$ cat config.mk
export PLATFORM = ihp-sg13g2
export DESIGN_NAME = store_queue_ctrl
export DESIGN_NICKNAME = d
export VERILOG_FILES = /design/src/rtl/store_queue_ctrl.sv
export SDC_FILE = /design/constraint.sdc
export NUM_CORES = 1
export LEC_CHECK = 0
export BUFFER_PORTS_ARGS = -buffer_cell sg13g2_buf_2
export CORE_MARGIN = 20
export CORE_UTILIZATION = 35
export DETAILED_ROUTE_END_ITERATION = 10
export PLACE_DENSITY_LB_ADDON = 0.05
export SLEW_MARGIN = 20
export SYNTH_ARGS = -nofsm -noshare
export SYNTH_HDL_FRONTEND = slang
export SYNTH_SLANG_ARGS = --single-unit
$ cat constraint.sdc
create_clock -name clk -period 2.1 [get_ports clk]
set_clock_uncertainty 0.1 [all_clocks]
set_input_delay 0.42 -clock clk [delete_from_list [all_inputs] [get_ports clk]]
set_output_delay 0.42 -clock clk [all_outputs]
set_load 0.02 [all_outputs]
$ cat src/rtl/store_queue_ctrl.sv
// Store queue controller: buffers CPU stores in a small FIFO and arbitrates
// the single data-memory port between queued stores and CPU loads.
module store_queue_ctrl #(
  parameter int unsigned DEPTH  = 4,
  parameter int unsigned ADDR_W = 32
) (
  input  logic                      clk,
  input  logic                      rst_n,
  input  logic                      st_req,
  input  logic [ADDR_W-1:0]         st_addr,
  input  logic [31:0]               st_data,
  input  logic [3:0]                st_be,
  output logic                      st_ready,
  input  logic                      ld_req,
  input  logic [ADDR_W-1:0]         ld_addr,
  output logic                      ld_grant,
  output logic                      ld_stall,
  output logic                      mem_en,
  output logic                      mem_we,
  output logic [ADDR_W-3:0]         mem_addr,
  output logic [31:0]               mem_wdata,
  output logic [3:0]                mem_be,
  output logic                      sq_empty,
  output logic [$clog2(DEPTH):0]    sq_count
);

  localparam int unsigned PW = $clog2(DEPTH);
  localparam int unsigned WA = ADDR_W - 2;

  typedef enum logic [1:0] {
    OP_IDLE,
    OP_LOAD,
    OP_DRAIN
  } op_e;

  logic [WA-1:0] ent_addr_q [DEPTH];
  logic [31:0]   ent_data_q [DEPTH];
  logic [3:0]    ent_be_q   [DEPTH];

  logic [PW-1:0] head_q, head_d;
  logic [PW-1:0] tail_q, tail_d;
  logic [PW:0]   count_q, count_d;

  logic full;
  logic hz;
  logic push;
  logic pop;
  op_e  op;

  assign full = (count_q == (PW+1)'(DEPTH));

  // Load-vs-store alias check against entries held at the start of the cycle
  always_comb begin
    hz = 1'b0;
    for (int unsigned i = 0; i < DEPTH; i++) begin
      // entry i is occupied when its distance from head is below count
      if (({1'b0, PW'(PW'(i) - head_q)} < count_q) &&
          (ent_addr_q[i] == ld_addr[ADDR_W-1:2])) begin
        hz = 1'b1;
      end
    end
    hz = hz & ld_req;
  end

  // Port arbitration: full queue forces a drain, else loads win unless aliased
  always_comb begin
    if (!rst_n)                op = OP_IDLE;
    else if (full)             op = OP_DRAIN;
    else if (ld_req && !hz)    op = OP_LOAD;
    else if (count_q != '0)    op = OP_DRAIN;
    else                       op = OP_IDLE;
  end

  // Output decode from the selected port operation
  always_comb begin
    st_ready  = rst_n & ~full;
    sq_count  = rst_n ? count_q : '0;
    sq_empty  = ~rst_n | (count_q == '0);
    ld_grant  = 1'b0;
    ld_stall  = 1'b0;
    mem_en    = 1'b0;
    mem_we    = 1'b0;
    mem_addr  = '0;
    mem_wdata = '0;
    mem_be    = '0;
    case (op)
      OP_LOAD: begin
        mem_en   = 1'b1;
        mem_addr = ld_addr[ADDR_W-1:2];
        ld_grant = 1'b1;
      end
      OP_DRAIN: begin
        mem_en    = 1'b1;
        mem_we    = 1'b1;
        mem_addr  = ent_addr_q[head_q];
        mem_wdata = ent_data_q[head_q];
        mem_be    = ent_be_q[head_q];
        ld_stall  = ld_req;
      end
      default: ;
    endcase
  end

  // Queue pointer and occupancy next-state; empty byte-enable stores are dropped
  always_comb begin
    push    = st_req & st_ready & (st_be != '0);
    pop     = (op == OP_DRAIN);
    head_d  = pop  ? head_q + 1'b1 : head_q;
    tail_d  = push ? tail_q + 1'b1 : tail_q;
    count_d = count_q + (PW+1)'(push) - (PW+1)'(pop);
  end

  // Pointer/count registers with synchronous reset
  always_ff @(posedge clk) begin
    if (!rst_n) begin
      head_q  <= '0;
      tail_q  <= '0;
      count_q <= '0;
    end else begin
      head_q  <= head_d;
      tail_q  <= tail_d;
      count_q <= count_d;
    end
  end

  // Entry storage written at the tail on an accepted store
  always_ff @(posedge clk) begin
    if (push) begin
      ent_addr_q[tail_q] <= st_addr[ADDR_W-1:2];
      ent_data_q[tail_q] <= st_data;
      ent_be_q[tail_q]   <= st_be;
    end
  end

endmodule

After elaboration in Yosys (flattened, before gate mapping)
Memories as Yosys holds them, arrays and structs flattened. A register that Yosys moved wholly into a read port is not among the register bits.
Index checks and enable logic that the tools add are counted.
{ "classes": {"addsub": 8, "order_cmp": 4, "eq_ne": 7, "mux": 24, "n_bitwise": 7, "n_reduce_logical": 10} }
{ "op_table": {"columns": ["operator", "count"], "rows": [
  ["$eq A30 B30 Y1", 4],
  ["$pmux W30 S2", 1],
  ["$mux W32", 1],
  ["$mux W2", 10],
  ["$lt A2 B3 Y1", 4],
  ["$mux W1", 10],
  ["$logic_and A1 B1 Y1", 5],
  ["$add A2 B1 Y2 const B", 2],
  ["$and A1 B1 Y1", 4],
  ["$mux W4", 1],
  ["$reduce_bool A4 Y1", 1],
  ["$sub A1 B2 Y2 const A", 2],
  ["$sub A2 B2 Y2 const A", 2],
  ["$add A3 B1 Y3", 1],
  ["$eq A3 B3 Y1 const B", 1],
  ["$logic_not A3 Y1", 1],
  ["$mux W3", 1],
  ["$reduce_bool A3 Y1", 1],
  ["$sub A3 B1 Y3", 1],
  ["$eq A2 B1 Y1 const B", 1],
  ["$eq A2 B2 Y1 const B", 1],
  ["$not A1 Y1", 2],
  ["$reduce_or A2 Y1", 1],
  ["$logic_not A1 Y1", 1],
  ["$or A1 B1 Y1", 1]
]} }
{ "word_totals": {"ff_bits": 7, "ramBits": 264, "input_bits": 104, "word_cells": 66, "memories": 3} }
{ "memory_table": {"columns": ["name", "words", "width", "rd", "rd_clocked_by_memory_dff", "wr", "line", "rtl"], "rows": [
  ["ent_data_q", 4, 32, 1, 1, 1, "37", "logic [31:0] ent_data_q [DEPTH];"],
  ["ent_addr_q", 4, 30, 5, 1, 1, "36", "logic [WA-1:0] ent_addr_q [DEPTH];"],
  ["ent_be_q", 4, 4, 1, 1, 1, "38", "logic [3:0] ent_be_q [DEPTH];"]
]} }

Depth between registers and ports, before layout
Gate-level depths: netlist of the first run.
{ "logic_depth": {"word_depth": 16, "ltp_mapped": 11, "depth_no_buf": 7} }

Worst setup path before layout of the first run
No wires, ideal clock.
{ "synth_path": {"kind": "input to output", "start": "input ld_addr[26]", "end": "output mem_addr[10]", "arrival_time_ns": 1.627, "t_required_ns": 1.580, "slack_ns": -0.047, "path_stages": 11, "n_path_buf": 4, "cell_sequence": "buf_4 xor2_1 nor4_2 nand4_1 nor4_2 nor4_2 buf_8 a21oi_2 buf_8 buf_8 a21o_1"} }
{ "synth_via": {"elab_chain_len": 14, "elab_cells_between_ends": 21} }
{ "synth_rtl": {"columns": ["element", "line", "rtl"], "rows": [
  ["start, declared", "15", "input logic [ADDR_W-1:0] ld_addr,"],
  ["$eq A30 B30 Y1", "58", "(ent_addr_q[i] == ld_addr[ADDR_W-1:2])) begin"],
  ["$logic_and A1 B1 Y1", "57", "if (({1'b0, PW'(PW'(i) - head_q)} < count_q) &&"],
  ["$mux W1 (3 in a row)", "57", null],
  ["$mux W1 (*)", "57", null],
  ["$and A1 B1 Y1 (*)", "62", "hz = hz & ld_req;"],
  ["$logic_not A1 Y1 (*)", "69", "else if (ld_req && !hz) op = OP_LOAD;"],
  ["$logic_and A1 B1 Y1 (*)", "69", null],
  ["$mux W2 (*)", "69", null],
  ["$mux W2 (*)", "68", "else if (full) op = OP_DRAIN;"],
  ["$mux W2 (*)", "67", "if (!rst_n) op = OP_IDLE;"],
  ["$eq A2 B2 Y1 / $eq A2 B1 Y1 (equally long branches)", "86", "case (op)"],
  ["$pmux W30 S2 (*)", "86", null],
  ["end, declared", "20", "output logic [ADDR_W-3:0] mem_addr,"]
]} }
Every way passes the cells marked *; elsewhere a longest branch is shown, timed or not.

Worst setup path in the final report of the first run
{ "layout_path": {"start": "input ld_addr[25]", "end": "output mem_addr[0]"} }
The elaborated chain is that of the path after synthesis.

==> impl_results.md, run 1 <==
- CTS Buf Count: 44
- Critical Path RT: 1580 ps
- Layout Nets: 1776
- Crit path time final: 2540 ps
- WHS Path Cells: 1
- Synth unique cells: 33
- First-pass GRT wire length: 87800 um
- Most used flip-flop cell after synthesis: dfrbpq_1
- Setup violations, final: 70
- Avg Cell Area, Syn: 25.1 sq um
- LEAKAGE: 2710 nW
- Crit Path Max Fanout: 7
- Antenna cells: 0
- Vias post-DR: 9342
- GRT Total Usage: 8.01%
- Reg-to-Reg Start: ent_addr_q[0][20]
- Max incr delay on CP: 250 ps
- Cell breakdown of the critical path: buf_4 > buf_1 > xor2_1 > nor4_2 > nand4_1 > nor4_2 > nor4_2 > buf_2 > buf_8 > buf_1 > and4_1 > a21o_1 > buf_8
- Gpl congestion: 0.503
- Critical path's most frequent cell: nor4_2
- Die area: 98500 sq um
- Post-route cell area: 34100 sq um
- Max Freq: 394 MHz
- Die Y: 314 um
- YS warnings: 1
- CTS Buffer Depth: 3
- Tap Count: 0
- Critical Path AT: 2020 ps
- Worst-Margin Slew: 346 ps
- # IOs: 179
- Final WL: 60300 um
- Port-buffer cells: 174
- Final worst setup slack: -437 ps
- RSZ-0062 raised after global routing: true
- Crit. End Element: primary output
- Post-synthesis register bit count: 273
- Status: finished, violations left
- Hold EP: ent_data_q[0][30]
- Non-filler cells, final: 1677
- Fin crit share: 121%
- Vias in the first global route: 10900
- Reg clk slew, reported paths: 20 ps
- Worst relative slew slack: 86.2%
- Post-DR wirelength/cell: 35.9 um
- Grt total ovfl: 0
- Hold Violations, Final: 0
- DR iter-0 viols: 330
- Vias per cell: 5.57
- Slowest CP cell: nand4_1
- CTS root buffer: buf_8
- Post-Synthesis Cells: 1044
- Power Density: 562 nW/um^2
- Hpwl dp: 47500 um
- Reg2reg path depth: 11
- Mapped Area: 26300 sq um
- Sequential fraction of the synthesis area: 50.9%
- Placed Cells: 1619
- Core Util, Final: 46.4%
- Flop-to-flop setup slack: 160 ps
- HP Start: ent_data_q[0][30]
- Initial core utilization: 35.8%
- CTS tree: done
- Critical path class: in2out
- Max Cap Viol: 0
- Worst hold path type: reg2reg
- Share of cells above drive strength 1: 22.5%
- Critical Path Source Type: input port
- Die X: 314 um
- Detail Route Antenna Nets: 0
- Drt first pass iters: 4
- Pins Over Slew Limit: 0
- Initial antenna violation count: 0
- Clk Latency, worst-skew pair: 320 ps
- CTS sink cnt: 273
- Worst vdd ir: 10.4 mV
- # DRC: 0
- Hold Buf Count CTS: 0
- Failing checks: setup timing
- CTS H-tree depth: 3
- Layout area overhead: 29.9%
- Core area: 73400 sq um
- Largest net degree at the start of global routing: 9
- Cell row count: 71
- Post-DP Area: 30600 sq um
- Pins over their fanout limit: 0
==> worst max-delay path: cells and delay by family <==
family / cells / cell delay (ps)
AND/OR/NAND/NOR: 5 / 830
buffers and inverters: 6 / 520
AO/OA/AOI/OAI: 1 / 130
XOR/XNOR: 1 / 120
==> cells by family after synthesis <==
logic type	Yosys count	share of synthesized area [%]
multiplexers	334	28.1
AO/OA/AOI/OAI	47	2.07
flip-flops	273	50.9
XOR/XNOR	125	6.91
other	1	0.0276
buffers and inverters	111	5.45
AND/OR/NAND/NOR	153	6.50
==> timing repair <==
action	in CTS	in global routing
pin swaps	7	18
gates resized for setup	76	39
setup buffers	2	5
setup endpoints to repair	70	88
==> worst max path at each step <==
stage	from	to	slack [ps]
final	ld_addr[25]	mem_addr[0]	-440
after global routing	ent_addr_q[0][4]	mem_addr[14]	-560
after CTS	ent_addr_q[0][4]	ld_stall	-510
after detailed placement	ld_addr[25]	mem_addr[11]	-590
after global placement	ld_addr[25]	mem_addr[11]	-560
after floorplan	ld_addr[23]	mem_addr[0]	-40
==> state kept, by name, summed over array words and instances, names as in the netlist, named ones only <==
register	cells
ent_data_q	128
tail_q	2
ent_addr_q	120
head_q	2
count_q	3
ent_be_q	16
==> power breakdown <==
group	switching (mW)	internal (mW)
clock network	1.65	3.14
registers	0.519	8.68
logic	2.03	3.14
total	4.20	15.0
==> cell usage in the layout, fill, tap and decap left out, types with 3 or more instances in the layout <==
cell type / count
and4_1: 30
a21o_1: 29
mux2_1: 268
buf_16: 50
xnor2_1: 14
nor3_2: 3
nor4_1: 19
mux4_1: 66
a21oi_1: 12
dfrbpq_1: 271
and2_2: 37
inv_1: 9
nand2b_1: 3
buf_8: 86
nand3_1: 7
buf_2: 161
nor4_2: 13
buf_4: 21
xor2_1: 111
buf_1: 145
nand4_1: 7
tiehi: 273
nand2_1: 9
nor2_1: 13
nor3_1: 3
==> per-layer routing <==
layer	part of all wire [%]	wire length [um]	track usage, %
Metal2	51	30900	18.3
Metal3	48	28900	14.0
Metal4	0.75	454	0.104
Metal5	0	0	0
==> metrics by stage <==
| stage | hold WS, ps | setup WS [ps] | total power, mW | TNS, ps |
|---|---|---|---|---|
| after detailed placement | 209 | -590 | 13.8 | -41930 |
| after floorplan | 199 | -37.1 | 12.3 | -1770 |
| after global placement | 208 | -561 | 13.8 | -39960 |
| after global routing | 172 | -560 | 19.9 | -37160 |
| final | 214 | -437 | 19.2 | -28710 |
| after CTS | 173 | -509 | 19.1 | -33640 |
==> final cells by class <==
cell class,instances,area [sq um]
Fill cell,4190,39300
Sequential cell,273,13400
Multi-Input combinational cell,659,11600
Timing Repair Buffer,413,5040
Clock buffer,50,2070
Tie cell,273,1980
Inverter,8,43.5
Clock inverter,1,5.44
==> cell usage after synthesis (2+ instances only) <==
| master | number | area share (%) |
|---|---|---|
| nor3_1 | 3 | 0.10 |
| buf_8 | 16 | 1.4 |
| a21o_1 | 31 | 1.5 |
| nor4_1 | 25 | 1.0 |
| nand2_1 | 9 | 0.25 |
| mux2_1 | 268 | 19 |
| nand4_1 | 7 | 0.29 |
| xnor2_1 | 14 | 0.77 |
| and3_1 | 2 | 0.097 |
| o21ai_1 | 2 | 0.069 |
| buf_1 | 24 | 0.66 |
| and2_1 | 38 | 1.3 |
| xor2_1 | 111 | 6.1 |
| buf_2 | 20 | 0.69 |
| a21oi_1 | 13 | 0.45 |
| nand2b_1 | 3 | 0.10 |
| nor3_2 | 3 | 0.19 |
| nand3_1 | 7 | 0.24 |
| nor2_1 | 13 | 0.36 |
| mux4_1 | 66 | 9.6 |
| or4_1 | 2 | 0.11 |
| nor4_2 | 7 | 0.58 |
| and4_1 | 30 | 1.7 |
| buf_4 | 42 | 2.3 |
| dfrbpq_1 | 273 | 51 |
| inv_1 | 8 | 0.17 |
Note: power is estimated with default switching activity, not from simulation.
==> run 2, diff against run 1 <==
--- a/config.mk
+++ b/config.mk
@@ -5,9 +5,11 @@
 export SDC_FILE = /design/constraint.sdc
 export NUM_CORES = 1
 export LEC_CHECK = 0
+export ABC_AREA = 1
 export BUFFER_PORTS_ARGS = -buffer_cell sg13g2_buf_2
 export CORE_MARGIN = 20
 export CORE_UTILIZATION = 35
+export CTS_BUF_LIST = sg13g2_buf_8 sg13g2_buf_16
 export DETAILED_ROUTE_END_ITERATION = 10
 export PLACE_DENSITY_LB_ADDON = 0.05
 export SLEW_MARGIN = 20
==> impl_results.md, run 2 <==
- Top post-synthesis cells by count: nand2_1, o21ai_1, dfrbpq_1
- Post-Synthesis Cells: 1765 (+69%)
- RSZ-0062 raised after global routing: true
- Combinational Power Share: 29.4% (+2.4 points)
- Setup violations, final: 70 (unchanged)
- Largest area contributor in the synthesized netlist: dfrbpq_1
- Synth unique cells: 28 (-15%)
- Reg clk slew, reported paths: 20 ps (about the same)
- CTS H-tree depth: 3 (unchanged)
- Count leader, synth: nand2_1
- Crit. End Element: primary output
- Hpwl dp: 51400 um (+8.1%)
- Critical Path AT: 1900 ps (-120 ps)
- Die Y: 315 um (+0.29%)
- Most frequent cells in the layout: nand2_1, o21ai_1, tiehi
- Initial core utilization: 35.9% (+0.11 points)
- Fillers: 4529 (+8.1%)
- Vias per cell: 5.33 (-4.3%)
- Final Power: 21.2 mW (+11%)
- Max reg flops: 128 (unchanged)
- Gpl congestion: 0.507 (+0.80%)
- GRT Total Usage: 8.36% (+0.35 points)
- Status: finished, violations left
- Hold Buf Count CTS: 0 (unchanged)
- Failing checks: setup timing
- CTS Buffer Depth: 3 (unchanged)
- Post-DR wirelength/cell: 26.5 um (-26%)
- Most common cell after layout, fill and taps aside: nand2_1
- Post-synthesis register bit count: 273 (unchanged)
- Seq pwr share: 48.1% (about the same)
- Largest net degree at the start of global routing: 9 (unchanged)
- Vias post-DR: 12900 (+38%)
- Detail Route Antenna Nets: 0 (unchanged)
- Final WL: 64300 um (+6.7%)
- Worst hold path type: reg2reg
- Port-buffer cells: 174 (unchanged)
- Cell row count: 71 (unchanged)
- Drt first pass iters: 4 (unchanged)
- Critical Path Source Type: input port
- Mapped Area: 26400 sq um (+0.67%)
- Layout area overhead: 30.1%
- Sequential fraction of the synthesis area: 50.6% (-0.34 points)
- Hold Violations, Final: 0 (unchanged)
- Fin Hold WS: 187 ps (-26.8 ps)
- Fin crit share: 115% (-5.4 points)
- Share of cells above drive strength 1: 18.1% (-4.5 points)
- Switching power: 6.02 mW (+43%)
- CTS Buf Count: 44 (unchanged)
- Main area contributors after synthesis: dfrbpq_1, nand2_1, o21ai_1
- Worst vdd ir: 16.7 mV (+60%)
- Grt total ovfl: 0 (unchanged)
- P_int: 15.2 mW (+1.7%)
- Crit Path Max Fanout: 7 (unchanged)
- Post-synth top area share: 50.6% (-0.34 points)
- # DRC: 0 (unchanged)
- Pins Over Slew Limit: 0 (unchanged)
- CTS root buffer: buf_8
- DR iter-0 viols: 506 (+53%)
- Clk Latency, worst-skew pair: 320 ps (about the same)
- Clock power frac: 22.6% (-2.4 points)
- LEAKAGE: 2630 nW (-3.2%)
- Vias in the first global route: 13700 (+26%)
- First-pass GRT wire length: 96200 um (+9.7%)
- YS warnings: 1 (unchanged)
- # IOs: 179 (unchanged)
- Top reg by flops: ent_data_q
- Final worst setup slack: -324 ps (+113 ps)
- Max Cap Viol: 0 (unchanged)
- CTS sink cnt: 273 (unchanged)
- Layout Nets: 2524 (+42%)
- Avg Cell Area, Syn: 15.0 sq um (-40%)
- TNS Setup: -17030 ps (+11680 ps)
- Max Freq: 413 MHz (+4.7%)
- Critical Path RT: 1580 ps (about the same)
- Antenna cells: 0 (unchanged)
- Power Density: 618 nW/um^2 (+9.9%)
- Core area: 73700 sq um (+0.35%)
- Crit path time final: 2420 ps (-113 ps)
- Most used flip-flop cell after synthesis: dfrbpq_1
- Core Util, Final: 46.7% (+0.24 points)
- Worst-Margin Slew: 288 ps (-58.0 ps)
- Worst relative slew slack: 88.5% (+2.3 points)
- Critical path class: in2out
- Net Sw Frac: 28.4% (+6.4 points)
- CTS tree: done
- Pins over their fanout limit: 0 (unchanged)
- Initial antenna violation count: 0 (unchanged)
- Biggest regs: ent_data_q: 128 flops, ent_addr_q: 120 flops, ent_be_q: 16 flops
- Die X: 315 um (+0.29%)
- Tap Count: 0 (unchanged)
- Die area: 99100 sq um (+0.58%)
-- run 2: power by group through the flow --
stage | Sequential, mW | Clock (mW) | Combinational, mW
after floorplan | 10.0 | 0 | 3.45
after global routing | 10.4 | 5.06 | 6.99
after global placement | 10.2 | 0 | 5.61
after detailed placement | 10.3 | 0 | 5.65
final | 10.2 | 4.79 | 6.24
after CTS | 10.2 | 4.86 | 6.14
-- run 2: final cells by class --
cell class	instances	area (sq um)	area share [%]
Clock buffer	50	2070	6.02
Inverter	118	662	1.93
Multi-Input combinational cell	1226	11300	33.0
Tie cell	273	1980	5.76
Clock inverter	1	5.44	0.0158
Timing Repair Buffer	484	4920	14.3
Sequential cell	273	13400	39.0
-- run 2: kinds of logic (layout without fill, tap and decap cells) --
kind of cell              Yosys count  count (layout)  synth area share [%]
AOI/OAI and AO/OA                 505             505                  18.3
xor gates and xnor gates          117             117                  6.43
buffers and inverters             265             653                  7.63
DFF                               273             273                  50.6
other                               1             273                0.0275
and+or+nand+nor                   604             604                  17.0
-- run 2: critical path: stages --
cell and delay (ps):
buf_4 90, buf_8 80, xnor2_1 140, nand2_2 110, nor2_2 60, nand2_2 50, nor2_2 70, nand2_2 60
nor2_2 70, nor2_2 50, nand3_1 70, nand2_2 80, buf_1 90, buf_8 90, a221oi_1 200, buf_2 180
-- run 2: routing by layer --
| layer | vias up | wire length, um | track usage [%] |
|---|---|---|---|
| Metal1 | 7032 | - | - |
| Metal2 | 5765 | 33900 | 19.8 |
| Metal3 | 135 | 29500 | 14.1 |
| Metal4 | 0 | 881 | 0.0516 |
| Metal5 | - | 0 | 0 |
-- run 2: per-stage QoR --
stage	cells	area (sq um)	setup WS, ps
final	2425	34400	-324
after detailed placement	2341	31300	-425
after global routing	2425	34400	-440
after CTS	2424	34100	-304
after floorplan	2037	28400	20.7
after global placement	2341	31300	-421
-- run 2: final timing paths --
kind,start,to,slack (ps),depth (start not counted)
setup / recovery,ld_addr[2],mem_be[0],-320,16
hold / removal,ent_data_q[3][30],ent_data_q[3][30],190,2
setup reg to reg,count_q[1],ent_addr_q[3][10],230,10
hold reg to reg,ent_data_q[3][30],ent_data_q[3][30],190,2
-- run 2: repair_timing --
action,CTS,global route
setup endpoints to repair,70,72
pin swaps,47,36
gates resized for setup,106,37
setup buffers,35,13
